**src/rtl/seg7_scan_driver.sv**
```systemverilog
// Scans four BCD digits onto a multiplexed 7-segment display, with per-slot blanking, a per-frame snapshot and a blinking colon.
// an/seg/dp are registered one cycle behind slot_cnt/idx; the block is free-running and has no backpressure.
module seg7_scan_driver #(
  parameter int SCAN_DIV     = 50000,
  parameter int BLANK_CYCLES = 500,
  parameter bit COMMON_ANODE = 1'b1,
  parameter bit LZ_BLANK     = 1'b1
) (
  input  logic       clk,
  input  logic       rst_n,
  input  logic [3:0] digit1,
  input  logic [3:0] digit2,
  input  logic [3:0] digit3,
  input  logic [3:0] digit4,
  input  logic       ptflag,
  output logic [6:0] seg,
  output logic       dp,
  output logic [3:0] an,
  output logic       frame_start
);

  localparam int CW = $clog2(SCAN_DIV);
  localparam logic [CW-1:0] CNT_LAST  = CW'(SCAN_DIV - 1);
  localparam logic [CW-1:0] BLANK_END = CW'(BLANK_CYCLES);

  typedef enum logic {ST_BLANK, ST_SHOW} slot_state_t;

  logic [CW-1:0]   slot_cnt;
  logic [1:0]      idx;
  logic            cnt_last;
  logic            primed;
  logic            snap_load;
  logic [3:0][3:0] snap_d;
  logic            snap_pt;
  slot_state_t     state;
  logic [3:0]      cur_digit;
  logic [3:0]      an_act;
  logic [6:0]      seg_act;
  logic            dp_act;

  function automatic logic [6:0] decode(input logic [3:0] v);
    case (v)
      4'd0:    decode = 7'b0111111;
      4'd1:    decode = 7'b0000110;
      4'd2:    decode = 7'b1011011;
      4'd3:    decode = 7'b1001111;
      4'd4:    decode = 7'b1100110;
      4'd5:    decode = 7'b1101101;
      4'd6:    decode = 7'b1111101;
      4'd7:    decode = 7'b0000111;
      4'd8:    decode = 7'b1111111;
      4'd9:    decode = 7'b1101111;
      default: decode = 7'b1000000;
    endcase
  endfunction

  assign cnt_last  = (slot_cnt == CNT_LAST);
  // First edge after reset, then the edge that enters slot 0 of the next frame.
  assign snap_load = !primed || ((idx == 2'd3) && cnt_last);

  always_ff @(posedge clk or negedge rst_n) begin
    if (!rst_n) begin
      slot_cnt <= '0;
      idx      <= '0;
    end else if (cnt_last) begin
      slot_cnt <= '0;
      idx      <= idx + 2'd1;
    end else begin
      slot_cnt <= slot_cnt + 1'b1;
    end
  end

  always_ff @(posedge clk or negedge rst_n) begin
    if (!rst_n) begin
      primed      <= 1'b0;
      snap_d      <= '0;
      snap_pt     <= 1'b0;
      frame_start <= 1'b0;
    end else begin
      primed      <= 1'b1;
      frame_start <= snap_load;
      if (snap_load) begin
        snap_d  <= {digit4, digit3, digit2, digit1};
        snap_pt <= ptflag;
      end
    end
  end

  assign state     = (slot_cnt < BLANK_END) ? ST_BLANK : ST_SHOW;
  assign cur_digit = snap_d[idx];

  always_comb begin
    an_act  = '0;
    seg_act = '0;
    dp_act  = 1'b0;
    case (state)
      ST_SHOW: begin
        an_act  = 4'b1000 >> idx;
        seg_act = (LZ_BLANK && (idx == 2'd0) && (cur_digit == 4'd0)) ? 7'd0 : decode(cur_digit);
        dp_act  = (idx == 2'd1) && snap_pt;
      end
      default: ;
    endcase
  end

  // XOR with the polarity mask gives active-low pins for common-anode boards.
  always_ff @(posedge clk or negedge rst_n) begin
    if (!rst_n) begin
      an  <= {4{COMMON_ANODE}};
      seg <= {7{COMMON_ANODE}};
      dp  <= COMMON_ANODE;
    end else begin
      an  <= an_act ^ {4{COMMON_ANODE}};
      seg <= seg_act ^ {7{COMMON_ANODE}};
      dp  <= dp_act ^ COMMON_ANODE;
    end
  end

endmodule

```
**config.mk**
```make
export PLATFORM = ihp-sg13g2
export DESIGN_NAME = seg7_scan_driver
export DESIGN_NICKNAME = d
export VERILOG_FILES = /design/src/rtl/seg7_scan_driver.sv
export SDC_FILE = /design/constraint.sdc
export NUM_CORES = 1
export LEC_CHECK = 0
export ABC_AREA = 0
export BUFFER_PORTS_ARGS = -buffer_cell sg13g2_buf_1
export CORE_MARGIN = 20
export CORE_UTILIZATION = 51
export DETAILED_ROUTE_END_ITERATION = 16
export PLACE_DENSITY = 0.79
export SYNTH_ARGS = -nofsm -noshare
export SYNTH_HDL_FRONTEND = slang
export SYNTH_SLANG_ARGS = --single-unit
```
**constraint.sdc**
```tcl
create_clock -name clk -period 1.3 [get_ports clk]
set_input_delay 0.065 -clock clk [delete_from_list [all_inputs] [get_ports clk]]
set_output_delay 0.065 -clock clk [all_outputs]
set_load 0.02 [all_outputs]
```
## After elaboration in Yosys (flattened, before gate mapping)

Memory sizes are Yosys's and may differ from the RTL's.
Index checks and enable logic that the tools add are counted.

| word-level totals | value |
|---|---|
| flip-flop bits (word level) | 49 |
| ROM bits | 112 |
| word-level logic and storage cells | 38 |
| memories kept | 1 |

Memories:

| memory | depth | width | rd ports | clocked after Yosys merged registers in | wr ports | line | text |
|---|---|---|---|---|---|---|---|
| (no name shown) | 16 | 7 | 1 | 0 | 0 | 42 | `case (v)` |

| operators by class | value |
|---|---|
| add/sub/neg operators | 2 |
| magnitude comparators | 2 |
| equal/unequal tests | 3 |
| shifts and indexed selects | 1 |
| multiplexer cells | 7 |
| bitwise gates (word level) | 3 |
| reductions and logical operators | 7 |

Operators by type and width:

| kind | count |
|---|---|
| $add 16x1->16 const B | 1 |
| $eq 16x16->1 const B | 1 |
| $lt 16x9->1 const B | 1 |
| $mux 16 | 1 |
| $mux 7 | 2 |
| $bmux 4 s2 | 1 |
| $mux 4 | 2 |
| $not 7->7 | 1 |
| $logic_not 4->1 | 1 |
| $not 4->4 | 1 |
| $shr 4x2->4 const A | 1 |
| $logic_and 1x1->1 | 3 |
| $lt 2x3->1 const B | 1 |
| $add 2x1->2 const B | 1 |
| $eq 2x1->1 const B | 1 |
| $eq 2x2->1 const B | 1 |
| $logic_not 2->1 | 1 |
| $logic_not 1->1 | 1 |
| $logic_or 1x1->1 | 1 |
| $mux 1 | 1 |
| $not 1->1 | 1 |

## Longest topological paths before layout

Gate-level depths: netlist of run 1.

| logic depth | value |
|---|---|
| depth in word-level cells | 7 |
| depth in mapped cells | 7 |
| mapped depth without buffers | 5 |

## Least setup slack after synthesis of run 1

No wires, ideal clock.

| path | value |
|---|---|
| path kind | flip-flop to flip-flop |
| start point | register slot_cnt[0] |
| end point | register snap_d[1] in the netlist's numbering |
| arrival time | 1.222 ns |
| required time | 1.178 ns |
| slack | -0.043 ns |
| stages on the path, launching flop included | 8 |
| cells stage by stage | dfrbpq_1 -> nand4_1 -> buf_4 -> nor4_2 -> a21o_1 -> buf_8 -> buf_16 -> mux2_1 |

| between the ends | value |
|---|---|
| longest elaborated chain between the ends | 3 |

Ends and longest elaborated chain:

| element | line | text |
|---|---|---|
| start, declared | 28 | `logic [CW-1:0] slot_cnt;` |
| start signal, assigned | 69 | `slot_cnt <= slot_cnt + 1'b1;` |
| $eq 16x16->1 | 57 | `assign cnt_last = (slot_cnt == CNT_LAST);` |
| $logic_and 1x1->1 | 59 | `assign snap_load = !primed \|\| ((idx == 2'd3) && cnt_last);` |
| $logic_or 1x1->1 | 59 |  |
| net snap_load | 32 | `logic snap_load;` |
| end signal, assigned | 83 | `snap_d <= {digit4, digit3, digit2, digit1};` |
| end, declared | 33 | `logic [3:0][3:0] snap_d;` |

The timed path passes the listed nets, and every way through them passes these cells.
A chain may end at the register's enable or synchronous reset.

## Worst setup path in the final report of run 1

| path | value |
|---|---|
| start point | register idx[0] |
| end point | register seg[3] |

| between the ends | value |
|---|---|
| longest elaborated chain between the ends | 7 |
| elaborated cells between the ends (all ways) | 9 |

Ends and longest elaborated chain:

| element | line | text |
|---|---|---|
| start, declared | 29 | `logic [1:0] idx;` |
| start signal, assigned | 67 | `idx <= idx + 2'd1;` |
| branches (longest 4 deep; another with $mem_v2 16x7) | -- |  |
| $mux 7 (*) | 99 | `seg_act = (LZ_BLANK && (idx == 2'd0) && (cur_digit == 4'd0)) ? 7'd0 : decode(cur_digit);` |
| $mux 7 (*) | 96 | `case (state)` |
| $not 7->7 (no source line) (*) | -- |  |
| end signal, assigned | 110 | `seg <= {7{COMMON_ANODE}};` |
| end signal, assigned | 114 | `seg <= seg_act ^ {7{COMMON_ANODE}};` |
| end, declared | 16 | `output logic [6:0] seg,` |

Every way passes the cells marked *. The select of a mux whose other input is x is not followed.

==> results.md, run 1 <==
- Yosys top cell by area: dfrbpq_1
- ANT cells: 0
- Die H: ~130 um
- Worst setup margin: 0.102 ns
- Post-synth top cells: 49 x dfrbpq_1, 22 x inv_1, 14 x xnor2_1, 13 x nor2_1, 11 x mux2_1
- Core Region: 7340 um^2
- Final net count: 275
- ANT nets after route: 0
- Placed wire-length estimate: roughly 4.2 mm
- Fin. max-slew vios: 0
- Clk buf depth: 2
- DR vias/cell: 5.45
- H-Tree Depth: 3
- Final Skew: 0.00365 ns
- Most common cell in the synthesized netlist: dfrbpq_1
- WL Metal4: about 100 um
- CP endpoint kind: flop
- Routed length on Metal2: 2.98 mm
- Die area: 16,500 um^2
- Crit-path max FO: 8
- Worst path arrival time: 1.31 ns
- Mapped Cells: 184
- Clock-pin slew on the worst setup and hold paths: 0.05 ns
- Chip width: 129 um
- Tapcells: 0
- CTS tree: done
- Seq pwr share: 73.1%
- Post-synth top flop: dfrbpq_1
- Outcome: finished, final reports clean
- Max Fclk: 835 MHz
- Ranking of synthesized cells by area: dfrbpq_1 60%, xnor2_1 5.1%, mux2_1 5.0%
- RePlAce Congestion: approximately 0.5
- Hold_sp: digit2[1]
- Max-cap viol count: 0
- Worst-margin pin slew: between 0.2 and 0.25 ns
- Post-Synthesis Cell Area: 4000 um^2
- Crit path required time: 1.41 ns
- Fillers: 355
- Clock buffer count from CTS: 9
- Cell row count: 22
- Seq/Total Area, Yosys: about 60%
- Detailed Routing Iterations Pass 1: 4
- Area Overhead vs Synth: 15.8%
- Avg Cell Area, Syn: approximately 22 um^2
- Wire per inst: around 21 um
- Class of the worst hold path: in2reg
- Initial core utilization: around 54%
- Setup TNS: 0 ns
- Combinational power share: 6.1%
- First-pass GRT wire length: 8.81 mm
- Synth top area share: 60.0%
- Metal3 wire length: 2.51 mm
- Pwr dens: about 600 nW/um^2
- Dpl ws: 0.0303 ns
- Crit share post-route: between 90 and 100%
- Endpoints failing setup: 0
- Synthesized Nets: roughly 200
- DRC violations left: 0
- Boundary pin count: 32
- FF-to-FF Start: idx[0]$_DFFE_PN0P_
- I/O Buffers: 31
- Total gr overflow: 0
- Vias in the first global route: 1,535
- Routed vias: 1,422
- Maximum vdd drop: 5970 uV
- Yosys warnings: 1
- Final WL: 5.59 mm
- Fin crit period: approximately 1.2 ns
- Worst rel slew slack: about nine tenths
- Yosys reg bits: a little under 50
- Share of layout cells above drive strength 1: 9.20%
- Synth cell types: 30
- Startpoint class of the critical path: flop
- Max-fanout violation count: 0
- Clock power share: about a fifth
- GR Util All Layers: approximately 5%
- Iter 0 DRT Violations: between 80 and 90
- Later-pin clock latency in the skew report: between 0.2 and 0.25 ns
- Hold Fails Final Rpt: 0
- Pleak: 196 nW
- Sw frac: 14.4%
- Root buffer cell: buf_4
- Post-DP Area: 4350 um^2
- Final Util: 63.1%
- CP Launch Point: idx[0]$_DFFE_PN0P_
- P_sw: 0.411 mW
- Pint: ~2.4 mW
- Worst Setup Path Type: reg2reg
- Pwr Total: 2.85 mW
- Antenna violations before repair: 0
- Largest net degree at the start of global routing: 9
- Final Instance Area: approximately 4600 um^2
- CTS Sinks: 49
state kept, by name (all words and copies together) (netlist names):
signal	cells
idx	2
slot_cnt	16
an	4
seg	7
frame_start	1
dp	1
snap_pt	1
primed	1
snap_d	16
per-stage QoR:
stage,std cells,hold WS [ns]
4_1_cts,252,0.00318
3_3_place_gp,236,0.253
6_report,261,0.0197
2_1_floorplan,184,0.162
5_1_grt,261,0.00308
3_5_place_dp,236,0.254
area by class of cell:
class | instances | area (um^2) | area share [%]
Sequential cell | 49 | 2400 | 51.8
Clock buffer | 9 | 131 | 2.82
Inverter | 22 | 120 | 2.58
Tie cell | 1 | 7.26 | 0.157
Timing Repair Buffer | 67 | 568 | 12.3
Multi-Input combinational cell | 106 | 1370 | 29.5
Clock inverter | 7 | 38.1 | 0.822
worst max-delay path: stages, from the launching register on:
cell      delay [ns]
dfrbpq_1        0.31
buf_1           0.13
mux4_1          0.16
or2_1           0.16
mux2_1          0.14
a21oi_1         0.06
nor2b_1         0.10
cells in the final DEF, fill, tap and decap left out, types with 3 or more instances in the layout:
cell,n
buf_1,58
nand4_1,3
mux4_1,4
buf_4,9
nand2_1,9
nor3_1,6
inv_1,29
xnor2_1,14
dfrbpq_1,48
nor4_1,3
nand3_1,5
and2_1,3
mux2_2,8
mux2_1,11
o21ai_1,4
dlygate4sd3_1,5
nor2b_1,6
nor2_1,13
a21oi_1,5
path summary, 6_finish.rpt:
path	endpoint	slack, ns	cells past startpoint
worst max-delay path	seg[3]$_DFF_PN1_	0.10	6
worst min-delay path	snap_d[5]$_DFFE_PN0P_	0.02	2
worst min register to register	dp$_DFF_PN1_	0.28	1
worst max register to register	seg[3]$_DFF_PN1_	0.10	6
max in group asynchronous	seg[0]$_DFF_PN1_	0.73	3
min in group asynchronous	snap_d[9]$_DFFE_PN0P_	0.09	1
power groups by stage:
stage,combinational (mW),clock [mW],sequential [mW]
after floorplan,0.111,0,2.10
after global placement,0.158,0,2.11
after detailed placement,0.162,0,2.11
after CTS,0.162,0.613,2.08
after global routing,0.189,0.668,2.08
final,0.175,0.591,2.08
cells by family after synthesis:
logic type / count (synthesis) / synth area share, %
and+or+nand+nor: 55 / 12.6
DFF: 49 / 60.0
buffers and inverters: 28 / 5.67
muxes: 23 / 12.8
xor gates and xnor gates: 16 / 5.80
other: 1 / 0.181
AOI/OAI and AO/OA: 12 / 3.04
repair_timing:
item / CTS / global route
hold endpoints to repair: 0 / 5
hold buffers: 0 / 5
setup endpoints to repair: 0 / 20
setup buffers: 0 / 4
gates resized for setup: 0 / 3
routing by layer:
metal	global-route usage, %	part of all wire [%]
Metal5	0	0
Metal2	12.2	53
Metal4	0	1.8
Metal3	8.07	45
No activity file was read; power rests on OpenSTA's default activity.
==> run 2, diff against run 1 <==
--- a/config.mk
+++ b/config.mk
@@ -8,9 +8,10 @@
 export ABC_AREA = 0
 export BUFFER_PORTS_ARGS = -buffer_cell sg13g2_buf_1
 export CORE_MARGIN = 20
-export CORE_UTILIZATION = 51
+export CORE_UTILIZATION = 52
+export CTS_BUF_LIST = sg13g2_buf_8
 export DETAILED_ROUTE_END_ITERATION = 16
-export PLACE_DENSITY = 0.79
+export PLACE_DENSITY = 0.81
 export SYNTH_ARGS = -nofsm -noshare
 export SYNTH_HDL_FRONTEND = slang
 export SYNTH_SLANG_ARGS = --single-unit
==> run 2 against run 1 <==
Effect of this change:
- global-route usage barely moved
- total power rose by 10%
- register-to-register slack barely moved
- clock power rose by 50%
- combinational power fell by 7%
- cell count fell by 2.7%
- count of clock-buffer cells in the layout did not move
- critical path depth fell by 1
- die area fell by 1.3%
- sequential power barely moved
- setup slack got worse by 0.014 ns
- via count fell by 1.7%
- critical endpoint is now snap_d[12]$_DFFE_PN0P_
- largest cell class unchanged
==> results.md, run 2 (synthesized netlist as in run 1, its figures left out) <==
- Metal3 track utilization from global routing: 7.75% (was 8.07%)
- Later-pin clock latency in the skew report: 0.17 ns (was 0.23 ns)
- Vias in the first global route: 1,464 (was 1,535)
- Wire per inst: 21.3 um (was 21.4 um)
- First-pass GRT wire length: 8.83 mm (was 8.81 mm)
- Worst Setup Path Type: reg2reg (unchanged)
- Global route hottest layer: Metal2 (unchanged)
- Endpoints failing setup: 0 (unchanged)
- Detailed Routing Iterations Pass 1: 4 (unchanged)
- Crit share post-route: 93.3% (was 92.2%)
- Pleak: 193 nW (was 196 nW)
- Fin crit period: 1.21 ns (was 1.20 ns)
- CP max stage cell: or4_1 (was dfrbpq_1)
- Fin. max-slew vios: 0 (unchanged)
- Unrepaired setup endpoints after global routing: false
- Chip width: 128 um (was 129 um)
- Clock buffer count from CTS: 9 (unchanged)
- Combinational power share: 5.2% (was 6.1%)
- CP delay by family, top: simple AND/OR/NAND/NOR gates (was flip-flops)
- Max Fclk: 825 MHz (was 835 MHz)
- Final net count: 268 (was 275)
- Tapcells: 0 (unchanged)
- Reg-to-Reg End: snap_d[12]$_DFFE_PN0P_ (was seg[3]$_DFF_PN1_)
- Crit path required time: 1.35 ns (was 1.41 ns)
- Maximum vdd drop: 9130 uV (was 5970 uV)
- Initial core utilization: 55.1% (was 54.5%)
- DRC violations left: 0 (unchanged)
- Routed vias: 1,398 (was 1,422)
- Hold Fails Final Rpt: 0 (unchanged)
- Pint: 2.69 mW (was 2.44 mW)
- Worst-margin pin slew: 0.228 ns (was 0.213 ns)
- Crit path to: snap_d[12]$_DFFE_PN0P_ (was seg[3]$_DFF_PN1_)
- Share of layout cells above drive strength 1: 10.2% (was 9.20%)
- Total gr overflow: 0 (unchanged)
- Worst setup margin: 0.0877 ns (was 0.102 ns)
- Class of the worst hold path: in2reg (unchanged)
- DR vias/cell: 5.50 (was 5.45)
- Crit-path max FO: 8 (unchanged)
- Highest-count cells in the layout ignoring fill and taps: 54 x buf_1, 48 x dfrbpq_1, 29 x inv_1, 14 x xnor2_1, 13 x nor2_1 (was 58 x buf_1, 48 x dfrbpq_1, 29 x inv_1, 14 x xnor2_1, 13 x nor2_1)
- Root buffer cell: buf_8 (was buf_4)
- Area Overhead vs Synth: 15.5% (was 15.8%)
- Die H: 128 um (was 129 um)
- Worst-case reg-to-reg path depth: 5 (was 6)
- Startpoint class of the critical path: flop (unchanged)
- Clock power share: 28.2% (was 20.7%)
- Largest regs: slot_cnt x16, snap_d x16, seg x7 (unchanged)
- ANT nets after route: 0 (unchanged)
- Core Region: 7260 um^2 (was 7340 um^2)
- Outcome: finished, final reports clean (unchanged)
- H-Tree Depth: 3 (unchanged)
- Cell row count: 22 (unchanged)
- GR Util All Layers: 4.93% (was 4.96%)
- Iter 0 DRT Violations: 56 (was 88)
- CP endpoint kind: flop (unchanged)
- Placed wire-length estimate: 4.26 mm (was 4.18 mm)
- CTS Sinks: 49 (unchanged)
- CP cell instances: or4_1, nor4_2, a21o_2, buf_8, mux2_2 (was buf_1, mux4_1, or2_1, mux2_1, a21oi_1, nor2b_1)
- Buf/Inv on CP: 1 (unchanged)
- Pwr dens: 679 nW/um^2 (was 615 nW/um^2)
- I/O Buffers: 31 (unchanged)
- CTS tree: done (unchanged)
- Max-cap viol count: 0 (unchanged)
- Pwr Total: 3.14 mW (was 2.85 mW)
- Antenna violations before repair: 0 (unchanged)
- Setup TNS: 0 ns (unchanged)
- Die area: 16,300 um^2 (was 16,500 um^2)
- Worst path arrival time: 1.26 ns (was 1.31 ns)
- Critical path depth in cells: 5 (was 6)
- P_sw: 0.451 mW (was 0.411 mW)
- Hold WS: 0.0830 ns (was 0.0197 ns)
- Largest net degree at the start of global routing: 9 (unchanged)
- Critical Path Max Stage Delay: 0.23 ns (was 0.31 ns)
- ANT cells: 0 (unchanged)
- Flop-to-flop setup slack: 0.09 ns (was 0.10 ns)
- Final Skew: 0.00224 ns (was 0.00365 ns)
- Commonest non-fill, non-tap cell in the layout: buf_1 (unchanged)
- Clk buf depth: 2 (unchanged)
- Final Non-Filler Cells: 254 (was 261)
- Fillers: 350 (was 355)
- GRT Metal4 Usage: 0% (unchanged)
- Seq pwr share: 66.6% (was 73.1%)
- FF-to-FF Start: slot_cnt[12]$_DFF_PN0_ (was idx[0]$_DFFE_PN0P_)
- Clock-pin slew on the worst setup and hold paths: 0.03 ns (was 0.05 ns)
- Post-Place Cells: 238 (was 236)
- Dpl ws: -0.00971 ns (was 0.0303 ns)
- Setup Fix Bufs, Post-CTS: 0 (unchanged)
- Worst rel slew slack: 90.9% (was 91.5%)
- Final WL: 5.41 mm (was 5.59 mm)
- CP Launch Point: slot_cnt[12]$_DFF_PN0_ (was idx[0]$_DFFE_PN0P_)
- Global routing usage on Metal2: 12.6% (was 12.2%)
- Max-fanout violation count: 0 (unchanged)
- Sw frac: 14.3% (was 14.4%)
- RePlAce Congestion: 0.518 (was 0.495)
- Boundary pin count: 32 (unchanged)
## run 2: power groups by stage
stage	clock network [mW]	logic (mW)	registers, mW
3_3_place_gp	0	0.158	2.11
6_report	0.886	0.162	2.09
2_1_floorplan	0	0.111	2.10
4_1_cts	0.910	0.163	2.09
3_5_place_dp	0	0.163	2.11
5_1_grt	0.967	0.176	2.10
## run 2: layer usage
metal | routed length [um] | up-vias | part of all wire (%)
Metal1 | - | 793 | -
Metal2 | 2990 | 601 | 55
Metal3 | 2420 | 4 | 45
Metal4 | 6 | 0 | 0.11
Metal5 | 0 | - | 0
## run 2: worst min-delay path by stage
stage | from | end | slack [ns] | cells past startpoint
6_report | digit2[2] | snap_d[6]$_DFFE_PN0P_ | 0.08 | 2
5_1_grt | digit1[0] | snap_d[0]$_DFFE_PN0P_ | 0.07 | 2
4_1_cts | digit1[2] | snap_d[2]$_DFFE_PN0P_ | 0.08 | 2
3_5_place_dp | digit2[0] | snap_d[4]$_DFFE_PN0P_ | 0.25 | 2
3_3_place_gp | digit2[2] | snap_d[6]$_DFFE_PN0P_ | 0.25 | 2
2_1_floorplan | rst_n | an[0]$_DFF_PN1_ | 0.16 | 0
## run 2: worst register-to-register path: cells and delay by family, from the launching register on
| family | cells | stage delay, ns |
|---|---|---|
| AND/OR/NAND/NOR | 2 | 0.40 |
| flip-flops | 1 | 0.19 |
| buffers and inverters | 1 | 0.12 |
| AO/OA/AOI/OAI | 1 | 0.22 |
| multiplexers | 1 | 0.17 |
## run 2: repair_timing
| action | CTS | global route |
|---|---|---|
| gates resized for setup | 1 | 2 |
| hold buffers | 0 | 0 |
| setup endpoints to repair | 1 | 3 |
| gates cloned | 0 | 0 |
## run 2: metrics by stage
| stage | instance area, um^2 | utilization [%] |
|---|---|---|
| final | 4620 | 63.7 |
| after global routing | 4620 | 63.7 |
| after CTS | 4620 | 63.6 |
| after detailed placement | 4370 | 60.1 |
| after global placement | 4370 | 60.1 |
| after floorplan | 4000 | - |
## run 2: cell type report
cell class | count | area (um^2) | share of cell area [%]
clock buffers | 9 | 212 | 4.59
clock inverters | 7 | 38.1 | 0.824
inverters | 22 | 120 | 2.59
repair buffers | 60 | 475 | 10.3
flip-flops and latches | 49 | 2400 | 51.9
tie cells | 1 | 7.26 | 0.157
multi-input cells | 106 | 1370 | 29.6
